===== src/rtl/pipe_ctrl_pkg.sv =====
// pipe_ctrl_pkg: shared state encoding, forwarding codes and operand-select helper
package pipe_ctrl_pkg;
  localparam logic [1:0] RUN      = 2'd0;
  localparam logic [1:0] MEM_WAIT = 2'd1;
  localparam logic [1:0] REDIRECT = 2'd2;
  localparam logic [1:0] FWD_RF   = 2'b00;
  localparam logic [1:0] FWD_EXE  = 2'b01;
  localparam logic [1:0] FWD_ACC  = 2'b10;
  localparam logic [31:0] NOP     = 32'h00000013;
  function automatic logic [1:0] fwd_sel(input logic [4:0] rs, input logic [4:0] exe_rd,
                                         input logic [4:0] acc_rd, input logic exe_fwd,
                                         input logic acc_wb_en);
    return (rs == 5'd0) ? FWD_RF :
           (exe_fwd && exe_rd == rs) ? FWD_EXE :
           (acc_wb_en && acc_rd == rs) ? FWD_ACC : FWD_RF;
  endfunction
endpackage


===== src/rtl/pipe_ctrl_fwd_unit.sv =====
// pipe_fwd_unit: operand forwarding select and load-use hazard detection
import pipe_ctrl_pkg::*;
module pipe_fwd_unit (
  input  logic [4:0] de_rs1_i,
  input  logic [4:0] de_rs2_i,
  input  logic       de_use_rs1_i,
  input  logic       de_use_rs2_i,
  input  logic [4:0] exe_rd_i,
  input  logic       exe_wb_en_i,
  input  logic       exe_is_load_i,
  input  logic [4:0] acc_rd_i,
  input  logic       acc_wb_en_i,
  output logic [1:0] fwd_a_o,
  output logic [1:0] fwd_b_o,
  output logic       load_use_o
);
  logic exe_fwd;
  assign exe_fwd    = exe_wb_en_i && !exe_is_load_i;
  assign fwd_a_o    = fwd_sel(de_rs1_i, exe_rd_i, acc_rd_i, exe_fwd, acc_wb_en_i);
  assign fwd_b_o    = fwd_sel(de_rs2_i, exe_rd_i, acc_rd_i, exe_fwd, acc_wb_en_i);
  assign load_use_o = exe_is_load_i && exe_wb_en_i && exe_rd_i != 5'd0 &&
                      ((de_use_rs1_i && de_rs1_i == exe_rd_i) || (de_use_rs2_i && de_rs2_i == exe_rd_i));
endmodule


===== src/rtl/pipe_ctrl.sv =====
// pipe_ctrl: 5-stage pipeline sequencer (stalls, flushes, forwarding); optional PIPE_CTRL_PERF_EN perf counters
import pipe_ctrl_pkg::*;
module pipe_ctrl #(
  parameter int MEM_TIMEOUT = 255
) (
  input  logic       clk,
  input  logic       rst,
  input  logic [4:0] de_rs1,
  input  logic [4:0] de_rs2,
  input  logic       de_use_rs1,
  input  logic       de_use_rs2,
  input  logic [4:0] exe_rd,
  input  logic       exe_wb_en,
  input  logic       exe_is_load,
  input  logic       exe_redirect,
  input  logic [4:0] acc_rd,
  input  logic       acc_wb_en,
  input  logic       acc_mem_req,
  input  logic       dmem_ready,
  input  logic       imem_ready,
  output logic       en_if,
  output logic       en_de,
  output logic       en_exe,
  output logic       en_acc,
  output logic       en_wb,
  output logic       flush_de,
  output logic       bubble_exe,
  output logic [1:0] fwd_a,
  output logic [1:0] fwd_b,
  output logic       mem_timeout
`ifdef PIPE_CTRL_PERF_EN
  ,
  output logic [31:0] perf_stall_cycles,
  output logic [31:0] perf_flushes
`endif
);
  logic [1:0] state_q, state_d;
  logic       pend_q, pend_d;
  logic [7:0] cnt_q, cnt_d, cnt_inc;
  logic       to_q, to_d;
  logic [1:0] fa, fb;
  logic       load_use, stall, in_redir, en_back;

  pipe_fwd_unit u_fwd (
    .de_rs1_i      (de_rs1),
    .de_rs2_i      (de_rs2),
    .de_use_rs1_i  (de_use_rs1),
    .de_use_rs2_i  (de_use_rs2),
    .exe_rd_i      (exe_rd),
    .exe_wb_en_i   (exe_wb_en),
    .exe_is_load_i (exe_is_load),
    .acc_rd_i      (acc_rd),
    .acc_wb_en_i   (acc_wb_en),
    .fwd_a_o       (fa),
    .fwd_b_o       (fb),
    .load_use_o    (load_use)
  );

  // Priority chain for stage enables: reset, memory wait, redirect, load-use, fetch wait
  always_comb begin
    stall    = !rst && !dmem_ready && (acc_mem_req || state_q == MEM_WAIT);
    in_redir = state_q == REDIRECT;
    {en_if, en_de, en_back, flush_de, bubble_exe} =
      rst                      ? 5'b00011 :
      stall                    ? 5'b00000 :
      (exe_redirect || in_redir) ? {4'b1111, exe_redirect} :
      load_use                 ? 5'b00101 :
      !imem_ready              ? 5'b01110 : 5'b11100;
    en_exe      = en_back;
    en_acc      = en_back;
    en_wb       = en_back;
    fwd_a       = rst ? FWD_RF : fa;
    fwd_b       = rst ? FWD_RF : fb;
    mem_timeout = to_q && !rst;
  end

  // Next-state: a redirect seen during a stall is parked in pend until the stall releases
  always_comb begin
    cnt_inc = (cnt_q == 8'hff) ? cnt_q : cnt_q + 8'd1;
    state_d = rst ? RUN : stall ? MEM_WAIT : (exe_redirect || pend_q) ? REDIRECT : RUN;
    pend_d  = stall && (pend_q || exe_redirect || in_redir);
    cnt_d   = stall ? cnt_inc : 8'd0;
    to_d    = !rst && (to_q || (stall && cnt_inc == 8'(MEM_TIMEOUT)));
  end

  // Registered controller state
  always_ff @(posedge clk) begin
    if (rst) begin
      state_q <= RUN;
      pend_q  <= 1'b0;
      cnt_q   <= 8'd0;
      to_q    <= 1'b0;
    end else begin
      state_q <= state_d;
      pend_q  <= pend_d;
      cnt_q   <= cnt_d;
      to_q    <= to_d;
    end
  end

`ifdef PIPE_CTRL_PERF_EN
  // Free-running wrap-around counters of front-end stall cycles and taken redirects
  always_ff @(posedge clk) begin
    if (rst) begin
      perf_stall_cycles <= 32'd0;
      perf_flushes      <= 32'd0;
    end else begin
      perf_stall_cycles <= perf_stall_cycles + {31'd0, !en_if};
      perf_flushes      <= perf_flushes + {31'd0, !stall && exe_redirect};
    end
  end
`endif
endmodule


===== config.mk =====
export PLATFORM = asap7
export DESIGN_NAME = pipe_ctrl
export DESIGN_NICKNAME = d
export VERILOG_FILES = /design/src/rtl/pipe_ctrl_pkg.sv /design/src/rtl/pipe_ctrl_fwd_unit.sv /design/src/rtl/pipe_ctrl.sv
export SDC_FILE = /design/constraint.sdc
export NUM_CORES = 1
export LEC_CHECK = 0
export ABC_AREA = 1
export BUFFER_PORTS_ARGS = -buffer_cell BUFx2_ASAP7_75t_R
export CAP_MARGIN = 20
export CORE_ASPECT_RATIO = 0.75
export CORE_MARGIN = 1
export CORE_UTILIZATION = 47
export CORNER = BC
export DETAILED_ROUTE_END_ITERATION = 8
export PLACE_DENSITY = 0.78
export SLEW_MARGIN = 0
export SYNTH_ARGS = -nofsm -noshare
export SYNTH_HDL_FRONTEND = slang
export SYNTH_HIERARCHICAL = 1
export SYNTH_MINIMUM_KEEP_SIZE = 0
export SYNTH_SLANG_ARGS = --single-unit

===== constraint.sdc =====
# times in ps, capacitances in fF
create_clock -name clk -period 160 [get_ports clk]
set_input_delay 16 -clock clk [delete_from_list [all_inputs] [get_ports clk]]
set_output_delay 16 -clock clk [all_outputs]
set_load 1 [all_outputs]

After elaboration in Yosys (flattened, before gate mapping)
Cells that the tools add are included.
{ "totals": {"reg_bits": 12, "input_bits": 31, "output_inout_bits": 12, "wordCells": 63} }
{ "classes": {"add_sub_neg": 1, "eq_ne": 10, "n_mux": 16, "bitwise": 1, "reduce_logical": 30} }
{ "ops": {"columns": ["cell", "n"], "rows": [
  ["$eq 5x5->1", 6],
  ["$mux 5", 5],
  ["$mux 2", 9],
  ["$eq 8x8->1 const B", 2],
  ["$logic_and 1x1->1", 16],
  ["$logic_not 5->1", 2],
  ["$add 8x1->8 const B", 1],
  ["$mux 8", 1],
  ["$logic_or 1x1->1", 6],
  ["$reduce_bool 5->1", 1],
  ["$reduce_or 2->1", 2],
  ["$logic_not 1->1", 3],
  ["$eq 2x1->1 const B", 1],
  ["$eq 2x2->1 const B", 1],
  ["$mux 1", 1],
  ["$not 1->1", 1]
]} }

Depth between registers and ports, before layout
Gate-level depths: netlist of the first run.
{ "logic_depth": {"ltp_word": 8, "depth_mapped": 8, "depth_no_buf": 8} }

Hierarchy
Netlist of the first run, hierarchy kept.
{ "modules_own_cells": {"columns": ["module", "n_inst", "cells_each", "area_per_inst_um2", "seq_area_each_um2"], "rows": [
  ["pipe_ctrl", 1, 83, 10.162, 3.499],
  ["pipe_fwd_unit", 1, 63, 7.421, 0.000]
]} }

Least setup slack after synthesis of the first run
No wires, ideal clock.
{ "synth_path": {"path_type": "flip-flop to flip-flop", "startpoint": "register cnt_q[0]", "endpoint": "register to_q", "arrival_time_ps": 151.6, "required_ps": 150.1, "slack_ps": -1.6, "stages_incl_launch_ff": 8, "path_buffers": 0, "synth_period_minus_slack_ps": 161.6, "path_cell_list": "DFFHQNx1 NOR2x1 NAND2x2 NOR2x1 OAI21x1 NOR3x1 NAND2x1 OAI21x1"} }
{ "synth_via": {"elab_chain_len": 6, "word_cells_on_any_way": 7, "classes_between": "add/sub (1); eq/ne (2); mux (1); reduce/logical (3)"} }
{ "synth_lines": {"columns": ["element", "line_no", "text"], "rows": [
  ["start, declared", "pipe_ctrl.sv:39", "logic [7:0] cnt_q, cnt_d, cnt_inc;"],
  ["start signal, assigned", "pipe_ctrl.sv:96", "cnt_q <= cnt_d;"],
  ["$add 8x1->8 / $eq 8x8->1 (equally long branches)", "pipe_ctrl.sv:79", "cnt_inc = (cnt_q == 8'hff) ? cnt_q : cnt_q + 8'd1;"],
  ["$mux 8 (*)", "pipe_ctrl.sv:79", null],
  ["$eq 8x8->1 (*)", "pipe_ctrl.sv:83", "to_d = !rst && (to_q || (stall && cnt_inc == 8'(MEM_TIMEOUT)));"],
  ["$logic_and 1x1->1 (*)", "pipe_ctrl.sv:83", null],
  ["$logic_or 1x1->1 (*)", "pipe_ctrl.sv:83", null],
  ["$logic_and 1x1->1 (*)", "pipe_ctrl.sv:83", null],
  ["end signal, assigned", "pipe_ctrl.sv:97", "to_q <= to_d;"],
  ["end, declared", "pipe_ctrl.sv:40", "logic to_q, to_d;"]
]} }
Every way passes the cells marked *; elsewhere a longest branch is shown, timed or not.
A chain may end at the register's enable or synchronous reset.

Worst setup path after layout of the first run
{ "layout_path": {"startpoint": "register state_q[0]", "endpoint": "output port flush_de"} }
{ "layout_via": {"elab_chain_len": 5, "word_cells_on_any_way": 8, "classes_between": "eq/ne (2); mux (3); reduce/logical (3)"} }
{ "layout_lines": {"columns": ["element", "line_no", "text"], "rows": [
  ["start, declared", "pipe_ctrl.sv:37", "logic [1:0] state_q, state_d;"],
  ["start signal, assigned", "pipe_ctrl.sv:94", "state_q <= state_d;"],
  ["$eq 2x2->1 / $eq 2x1->1 (equally long branches)", "pipe_ctrl.sv:62, pipe_ctrl.sv:61", null],
  ["$logic_or 1x1->1, on equally long branches", "pipe_ctrl.sv:66, pipe_ctrl.sv:61", null],
  ["$mux 5 / $logic_and 1x1->1 (equally long branches)", "pipe_ctrl.sv:66, pipe_ctrl.sv:61", null],
  ["$mux 5 (*)", "pipe_ctrl.sv:65", "stall ? 5'b00000 :"],
  ["$mux 5 (*)", "pipe_ctrl.sv:64", "rst ? 5'b00011 :"],
  ["end, declared", "pipe_ctrl.sv:26", "output logic flush_de,"]
]} }
Marks and branches as above.

==> results.sh, run 1 <==
export IMPL_dieHeight_um=7.30
export IMPL_grt_first_pass_wirelength_um=591
export IMPL_clk_pin_slew_worst_paths_ps=17
export IMPL_final_cell_mix="BUFx2 (37), BUFx3 (37), NOR2x1 (23)"
export IMPL_hold_class="in -> reg"
export IMPL_final_min_clock_period_ps=177
export IMPL_drive_above_1_share=0.604
export IMPL_drt_iter0_markers=1
export IMPL_tns_ps=-66.2
export IMPL_grt_usage=0.0706
export IMPL_synth_nets=177
export IMPL_port_buffers=42
export IMPL_hpwl_um=304
export IMPL_ant_nets=0
export IMPL_power_leakage_uw=0.0172
export IMPL_syn_avg_cell_area_sq_um=0.120
export IMPL_via_per_inst=5.47
export IMPL_p_switching_uw=104
export IMPL_io_pins=43
export IMPL_cts_sinks=12
export IMPL_place_congestion=0.507
export IMPL_fillers=171
export IMPL_worstMarginPinSlew_ps=40.5
export IMPL_grt_pass1_vias=1522
export IMPL_min_period_over_period=1.11
export IMPL_finalMaxSlewViolations=0
export IMPL_fin_cells=260
export IMPL_drcViolationCount=0
export IMPL_path_max_fanout=4
export IMPL_cp_required_ps=144
export IMPL_critPathKind="reg -> out"
export IMPL_clock_latency_ps=30
export IMPL_cp_arrival_ps=161
export IMPL_overflow=0
export IMPL_htree_levels=1
export IMPL_internal_power_uw=233
export IMPL_power_density_mw_per_mm2=13300
export IMPL_swShare=0.309
export IMPL_num_rows=19
export IMPL_ys_ff_latch=12
export IMPL_totalWireLength_um=368
export IMPL_combinationalPowerShare=0.420
export IMPL_synthArstFlopShare=0
export IMPL_dp_cells=246
export IMPL_diodes=0
export IMPL_detail_route_wl_per_cell_um=1.42
export IMPL_dieArea_sq_um=66.1
export IMPL_critPathLaunchType="flop"
export IMPL_wl_m2_um=140
export IMPL_worst_slack_ps=-16.8
export IMPL_endpoint_kind="output pin"
export IMPL_grt_max_degree=8
export IMPL_fin_hold_ws_ps=12.9
export IMPL_vias=1423
export IMPL_seqPwrFrac=0.345
export IMPL_violations="negative setup slack"
export IMPL_finalSetupViolCount=7
export IMPL_start_util=0.488
export IMPL_max_freq_ghz=5.66
export IMPL_p_clk_frac=0.235
export IMPL_cts_root_buf="BUFx2"
export IMPL_dr_wl_m3_um=176
export IMPL_cts_buffer_depth=2
export IMPL_nets=254
export IMPL_maxSlewHeadroom=0.873
export IMPL_post_place_ws_ps=-4.89
export IMPL_die_w_um=9.06
export IMPL_route_m4_wl_um=29
export IMPL_dr_pass1_iters=2
export IMPL_maxCapViolCount=0
export IMPL_syn_area_sq_um=17.6
export IMPL_hold_viol_final=0
export IMPL_cts_buffers=3
export IMPL_core_sq_um=36.0
export IMPL_rsz0062_at_grt="yes"
export IMPL_netlist_instances=146
export IMPL_ir_worst_vdd_uv=4970
export IMPL_outcome="finished with violations"
export IMPL_yosysWarnings=33
export IMPL_tritoncts="built"
export IMPL_syn2layout_area_growth_pct=44.4
export IMPL_synthDistinctLibCells=24
export IMPL_synth_top_flop_cell="DFFHQNx1"
export IMPL_yosysSeqAreaShare=0.199
export IMPL_finalClockSkew_ps=1.53
## cell usage after synthesis (3+ instances only)
cell	number	area, sq um
NOR2x1	24	2.10
INVx1	17	0.744
NAND2x1	16	1.40
XOR2x2	13	2.08
DFFHQNx1	12	3.50
AND2x2	10	0.875
OA21x2	8	0.816
NAND3x1	6	0.962
NOR2x2	6	0.875
OAI21x1	6	0.700
XNOR2x2	5	0.802
AO21x1	3	0.262
AOI21x1	3	0.350
## final timing paths
kind	slack, ps	endpoint	cells after the start	start
max reg2reg	3	to_q$_SDFF_PP0_	8	cnt_q[1]$_SDFF_PP0_
min reg2reg	46	state_q[1]$_SDFF_PP0_	2	pend_q$_SDFF_PP0_
min	13	state_q[1]$_SDFF_PP0_	4	exe_redirect
max	-17	flush_de	8	state_q[0]$_SDFF_PP0_
## cell type report
class	count	area, sq um	share of cell area
multi-input cells	112	13.3	0.524
repair buffers	74	6.15	0.242
flip-flops and latches	12	3.50	0.138
well taps	38	1.11	0.0437
inverters	20	0.977	0.0385
clock buffers	4	0.335	0.0132
## sequential cells by signal, indices dropped and copies added (netlist names)
register  count
pend_q        1
cnt_q         8
to_q          1
state_q       2
## per-stage QoR
step	area [sq um]	utilization	power, uW
floorplan	17.6	-	198
global placement	23.6	0.655	247
detailed placement	23.6	0.655	248
CTS	24.7	0.686	330
global route	25.4	0.705	346
finish	25.4	0.705	337
## critical path, stage by stage, from the launching register on
cell      delay (ps)
DFFHQNx1          39
INVx2              9
AOI21x1           10
NOR2x2            14
NOR2x2            12
INVx4              7
NOR2x2             8
AO21x2            17
BUFx3             12
## power by group through the flow
stage	Combinational [uW]	Clock [uW]	Sequential (uW)
after floorplan	77.8	0	120
after CTS	134	79.7	116
after global placement	126	0	120
final	142	79.1	116
after global routing	147	83.1	116
after detailed placement	128	0	121
## repair_timing
action / CTS / global route
pin swaps: 7 / 12
gates resized for setup: 4 / 12
hold buffers: 0 / 0
setup endpoints to repair: 7 / 10
setup buffers: 7 / 4
## kinds of logic (layout without fill, tap and decap cells)
kind of cell	Yosys count	count (layout)	synth area share
AO/OA/AOI/OAI	23	23	0.143
XOR/XNOR	18	18	0.164
buffers and inverters	22	98	0.0622
flip-flops	12	12	0.199
AND/OR/NAND/NOR	71	71	0.431
## layer usage
metal	up-vias	track usage	part of all wire
M6	0	0	0
M5	0	0.0296	0.057
M7	-	0	0
M4	24	0.0329	0.079
M2	724	0.147	0.38
M3	71	0.137	0.48
M1	604	-	-
No activity file was read; power rests on OpenSTA's default activity.
==> run 2: changes to the inputs <==
--- a/config.mk
+++ b/config.mk
@@ -10,10 +10,10 @@
 export CAP_MARGIN = 20
 export CORE_ASPECT_RATIO = 0.75
 export CORE_MARGIN = 1
-export CORE_UTILIZATION = 47
+export CORE_UTILIZATION = 40
 export CORNER = BC
 export DETAILED_ROUTE_END_ITERATION = 8
-export PLACE_DENSITY = 0.78
+export PLACE_DENSITY = 0.66
 export SLEW_MARGIN = 0
 export SYNTH_ARGS = -nofsm -noshare
 export SYNTH_HDL_FRONTEND = slang
==> constraint.sdc (replaced) <==
# times in ps, capacitances in fF
create_clock -name clk -period 214 [get_ports clk]
set_input_delay 21.4 -clock clk [delete_from_list [all_inputs] [get_ports clk]]
set_output_delay 21.4 -clock clk [all_outputs]
set_load 1 [all_outputs]
==> run 2 against run 1 <==
Compared with the run above: register-to-register slack gained 43 ps; non-clock buffer count down 32; clock-buffer cell count down 1; die area rose by 13%; the flow now finishes without violations; hold slack worse by 0.51 ps.
==> results.sh, run 2 (synthesis results as in run 1) <==
export IMPL_outcome="complete, no violations"
export IMPL_critPathLaunchType="flop"
export IMPL_ant_nets=0
export IMPL_worstReg2RegStart="cnt_q[0]$_SDFF_PP0_"
export IMPL_tritoncts="built"
export IMPL_clock_latency_ps=30
export IMPL_dieArea_sq_um=74.7
export IMPL_htree_levels=1
export IMPL_holdBufCountCts=0
export IMPL_route_m4_wl_um=39
export IMPL_min_period_over_period=0.924
export IMPL_largest_reg_flops=8
export IMPL_num_rows=20
export IMPL_maxCapViolCount=0
export IMPL_drt_iter0_markers=23
export IMPL_power_leakage_uw=0.0136
export IMPL_cts_repair_resized=0
export IMPL_cp_arrival_ps=176
export IMPL_final_common_cell="BUFx2"
export IMPL_clk_pin_slew_worst_paths_ps=15
export IMPL_power_density_mw_per_mm2=9930
export IMPL_max_freq_ghz=5.06
export IMPL_hpwl_um=294
export IMPL_critPathKind="reg -> out"
export IMPL_port_buffers=42
export IMPL_cts_root_buf="BUFx2"
export IMPL_detail_route_wl_per_cell_um=1.40
export IMPL_hold_depth=3
export IMPL_start_util=0.428
export IMPL_grt_first_pass_wirelength_um=555
export IMPL_wl_m2_um=127
export IMPL_syn2layout_area_growth_pct=24.5
export IMPL_cts_buffer_depth=2
export IMPL_worst_r2r_cell_count=7
export IMPL_path_max_fanout=10
export IMPL_io_pins=43
export IMPL_grt_pass1_vias=1333
export IMPL_final_cell_mix="BUFx2 (45), NOR2x1 (24), INVx1 (17)"
export IMPL_rr_endpoint="to_q$_SDFF_PP0_"
export IMPL_grt_max_degree=11
export IMPL_tns_ps=0
export IMPL_drive_above_1_share=0.508
export IMPL_dr_wl_m3_um=126
export IMPL_worstMarginPinSlew_ps=41.4
export IMPL_hold_viol_final=0
export IMPL_rsz0062_at_grt="no"
export IMPL_fin_util=0.532
export IMPL_via_per_inst=5.51
export IMPL_finalSetupViolCount=0
export IMPL_hold_end="state_q[0]$_SDFF_PP0_"
export IMPL_cts_sinks=12
export IMPL_reg_top3="cnt_q x8, state_q x2"
export IMPL_drcViolationCount=0
export IMPL_endpoint_kind="output pin"
export IMPL_die_w_um=9.66
export IMPL_cts_buffers=3
export IMPL_vias=1261
export IMPL_dieHeight_um=7.74
export IMPL_totalWireLength_um=321
export IMPL_cp_required_ps=193
export IMPL_largest_register="cnt_q"
export IMPL_diodes=0
export IMPL_overflow=0
export IMPL_core_sq_um=41.1
export IMPL_power_uw=217
export IMPL_grt_usage=0.0589
export IMPL_place_congestion=0.492
export IMPL_dr_pass1_iters=2
export IMPL_cts_setup_buffers=0
export IMPL_rrSetupSlack_ps=45
export IMPL_ir_worst_vdd_uv=3050
export IMPL_finalClockSkew_ps=2.01
export IMPL_hold_class="in -> reg"
export IMPL_final_min_clock_period_ps=198
export IMPL_min_from="acc_mem_req"
export IMPL_finalMaxSlewViolations=0
export IMPL_maxSlewHeadroom=0.871
export IMPL_nets=222
export IMPL_critPathLaunch="state_q[0]$_SDFF_PP0_"
==> run 2: cell types whose count changed in the layout (fill, tap and decap cells not counted) <==
| cell | delta |
|---|---|
| BUFx2 | +8 |
| BUFx3 | -37 |
| BUFx4f | -1 |
| BUFx6f | -3 |
| INVx1 | +2 |
| INVx2 | -2 |
| NAND3x1 | +2 |
| NAND3x2 | -2 |
| NOR2x1 | +1 |
| NOR2x2 | -1 |
==> run 2: layer usage <==
metal,up-vias,GRT usage,part of all wire
M5,0,0.0294,0.084
M4,26,0.0379,0.12
M1,541,-,-
M7,-,0,0
M2,620,0.132,0.40
M3,74,0.0944,0.39
M6,0,0,0
==> run 2: worst max-delay path by stage <==
stage / to / slack, ps
2_1_floorplan: to_q$_SDFF_PP0_ / 52
3_3_place_gp: en_if / 36
3_5_place_dp: en_if / 35
4_1_cts: flush_de / 14
5_1_grt: flush_de / 7
6_report: flush_de / 16
==> run 2: power by group <==
group	leakage, uW	switching (uW)	total (uW)	internal [uW]
Clock	0.000130	26.7	45.7	19.0
Combinational	0.0115	41.3	84.5	43.1
Sequential	0.00197	1.14	87.2	86.1
Total	0.0136	69.2	217	148
==> run 2: critical path, cell delays in order (launching register included) <==
cell	delay (ps)
DFFHQNx1	35
INVx1	12
AOI21x1	11
NOR2x2	21
NOR2x2	18
INVx4	8
NOR2x2	8
AO21x2	18
BUFx2	14
==> run 2: final cells by class <==
type / count / area (sq um)
Inverter: 20 / 0.948
Tap cell: 40 / 1.17
Multi-Input combinational cell: 112 / 13.0
Clock buffer: 3 / 0.219
Sequential cell: 12 / 3.50
Timing Repair Buffer: 42 / 3.06
Fill cell: 236 / 19.2
==> run 2: metrics by stage <==
stage          area, sq um  hold WS (ps)  instances  setup WS [ps]
3_3_place_gp          21.7          45.4        226           35.9
6_report              21.9          12.4        229           16.2
2_1_floorplan         17.6          29.9        146           52.4
4_1_cts               21.9          12.5        229           14.5
5_1_grt               21.9          12.9        229           6.79
3_5_place_dp          21.7          45.3        226           35.1
==> run 3: changes to the inputs <==
--- a/config.mk
+++ b/config.mk
@@ -13,7 +13,8 @@
 export CORE_UTILIZATION = 40
 export CORNER = BC
 export DETAILED_ROUTE_END_ITERATION = 8
-export PLACE_DENSITY = 0.66
+export GPL_ROUTABILITY_DRIVEN = 1
+export PLACE_DENSITY = 0.67
 export SLEW_MARGIN = 0
 export SYNTH_ARGS = -nofsm -noshare
 export SYNTH_HDL_FRONTEND = slang
==> run 3 against run 2 <==
Compared with the run above: design area is 0.53% higher; hold slack worse by 0.18 ps; clock power increased by 32%; largest power group unchanged; wire length is the same; critical endpoint unchanged; sequential cell count unchanged.
==> results.sh, run 3 (synthesis results as in run 1) <==
export IMPL_rsz0062_at_grt="no"
export IMPL_fillers=235
export IMPL_dr_wl_m3_um=127
export IMPL_final_common_cell="BUFx2"
export IMPL_via_per_inst=5.64
export IMPL_worstMarginPinSlew_ps=40.6
export IMPL_nets=222
export IMPL_diodes=0
export IMPL_start_util=0.428
export IMPL_num_rows=20
export IMPL_hpwl_um=290
export IMPL_holdBufCountCts=0
export IMPL_ant_nets=0
export IMPL_power_leakage_uw=0.0136
export IMPL_reg_top3="cnt_q x8, state_q x2"
export IMPL_dieHeight_um=7.74
export IMPL_finalInstanceArea_sq_um=22.0
export IMPL_hold_class="in -> reg"
export IMPL_cts_sinks=12
export IMPL_cpLargestDelayFamily="simple AND/OR/NAND/NOR gates"
export IMPL_largest_register="cnt_q"
export IMPL_cts_buffers=3
export IMPL_power_density_mw_per_mm2=10500
export IMPL_worstReg2RegStart="cnt_q[0]$_SDFF_PP0_"
export IMPL_rr_endpoint="to_q$_SDFF_PP0_"
export IMPL_endpoint_kind="output pin"
export IMPL_cp_required_ps=193
export IMPL_path_buf_inv=3
export IMPL_finalSetupViolCount=0
export IMPL_port_buffers=42
export IMPL_max_freq_ghz=5.02
export IMPL_hold_viol_final=0
export IMPL_place_area_sq_um=21.7
export IMPL_slowest_stage="DFFHQNx1"
export IMPL_outcome="complete, no violations"
export IMPL_min_period_over_period=0.930
export IMPL_maxSlewHeadroom=0.873
export IMPL_overflow=0
export IMPL_drcViolationCount=0
export IMPL_cts_buffer_depth=2
export IMPL_ir_worst_vdd_uv=3420
export IMPL_die_w_um=9.66
export IMPL_max_stage_delay_ps=35
export IMPL_tns_ps=0
export IMPL_path_max_fanout=10
export IMPL_cts_setup_buffers=0
export IMPL_core_sq_um=41.1
export IMPL_cp_depth=8
export IMPL_finalMaxSlewViolations=0
export IMPL_syn2layout_area_growth_pct=25.1
export IMPL_vias=1298
export IMPL_crit_chain="INVx1 > AOI21x1 > NOR2x2 > NOR2x2 > INVx4 > NOR2x2 > AO21x2 > BUFx2"
export IMPL_cts_root_buf="BUFx2"
export IMPL_tritoncts="built"
export IMPL_rrSetupSlack_ps=45
export IMPL_critPathMostFrequentCell="NOR2x2"
export IMPL_place_congestion=0.493
export IMPL_io_pins=43
export IMPL_final_cell_mix="BUFx2 (45), NOR2x1 (24), INVx1 (17)"
export IMPL_dieArea_sq_um=74.7
export IMPL_htree_levels=1
export IMPL_final_min_clock_period_ps=199
export IMPL_critPathLaunchType="flop"
export IMPL_finalClockSkew_ps=2.29
export IMPL_largest_reg_flops=8
export IMPL_cp_arrival_ps=178
export IMPL_grt_usage=0.0575
export IMPL_grt_max_degree=11
export IMPL_grt_pass1_vias=1355
export IMPL_wl_m2_um=136
export IMPL_critPathLaunch="state_q[0]$_SDFF_PP0_"
export IMPL_dr_pass1_iters=3
export IMPL_maxCapViolCount=0
export IMPL_cp_endpoint="flush_de"
export IMPL_drt_iter0_markers=6
export IMPL_worst_r2r_cell_count=7
export IMPL_grt_first_pass_wirelength_um=536
export IMPL_critPathKind="reg -> out"
export IMPL_detail_route_wl_per_cell_um=1.40
export IMPL_clock_latency_ps=31
export IMPL_route_m4_wl_um=24
export IMPL_totalWireLength_um=321
export IMPL_clk_pin_slew_worst_paths_ps=17
export IMPL_drive_above_1_share=0.511
export IMPL_cts_repair_resized=0
## run 3: cell types whose count changed in the layout (fill, tap and decap cells not counted), sizes merged
cell,delta
BUF,+1
## run 3: layer usage
| metal | share of wire | up-vias | GRT usage |
|---|---|---|---|
| M4 | 0.075 | 28 | 0.0277 |
| M7 | 0 | - | 0 |
| M2 | 0.42 | 663 | 0.124 |
| M5 | 0.10 | 0 | 0.0347 |
| M1 | - | 541 | - |
| M6 | 0 | 0 | 0 |
| M3 | 0.40 | 66 | 0.0988 |
## run 3: how the worst min path moves through the flow
stage,cells past startpoint,end,from,slack [ps]
final,3,state_q[0]$_SDFF_PP0_,acc_mem_req,12
after global routing,3,state_q[0]$_SDFF_PP0_,acc_mem_req,11
after CTS,3,state_q[0]$_SDFF_PP0_,acc_mem_req,12
after global placement,2,state_q[1]$_SDFF_PP0_,pend_q$_SDFF_PP0_,45
after floorplan,2,state_q[0]$_SDFF_PP0_,acc_mem_req,30
after detailed placement,2,state_q[1]$_SDFF_PP0_,pend_q$_SDFF_PP0_,45
## run 3: stage by stage
stage	cells	setup WS [ps]	utilization	hold WS (ps)	power, uW
2_1_floorplan	146	52.4	-	29.9	148
3_3_place_gp	226	36.4	0.527	45.0	174
3_5_place_dp	226	35.0	0.527	44.7	175
4_1_cts	230	13.8	0.535	11.6	234
5_1_grt	230	6.92	0.535	11.5	239
6_report	230	14.9	0.535	12.2	232
## run 3: where the power goes
part           switching [uW]  internal, uW  total [uW]  leakage (uW)
sequential               1.12          85.9        87.0       0.00197
clock                    30.1          30.1        60.2      0.000217
combinational            41.5          43.1        84.6        0.0115
## run 3: area by class of cell
| type | count | area (sq um) | share of cell area |
|---|---|---|---|
| repair buffers | 42 | 3.06 | 0.139 |
| clock buffers | 4 | 0.335 | 0.0152 |
| multi-input cells | 112 | 13.0 | 0.590 |
| inverters | 20 | 0.948 | 0.0431 |
| well taps | 40 | 1.17 | 0.0530 |
| flip-flops and latches | 12 | 3.50 | 0.159 |
## run 3: worst min-delay path, stage by stage
cell     delay [ps]
BUFx2            11
AOI21x1           6
NOR2x2           13
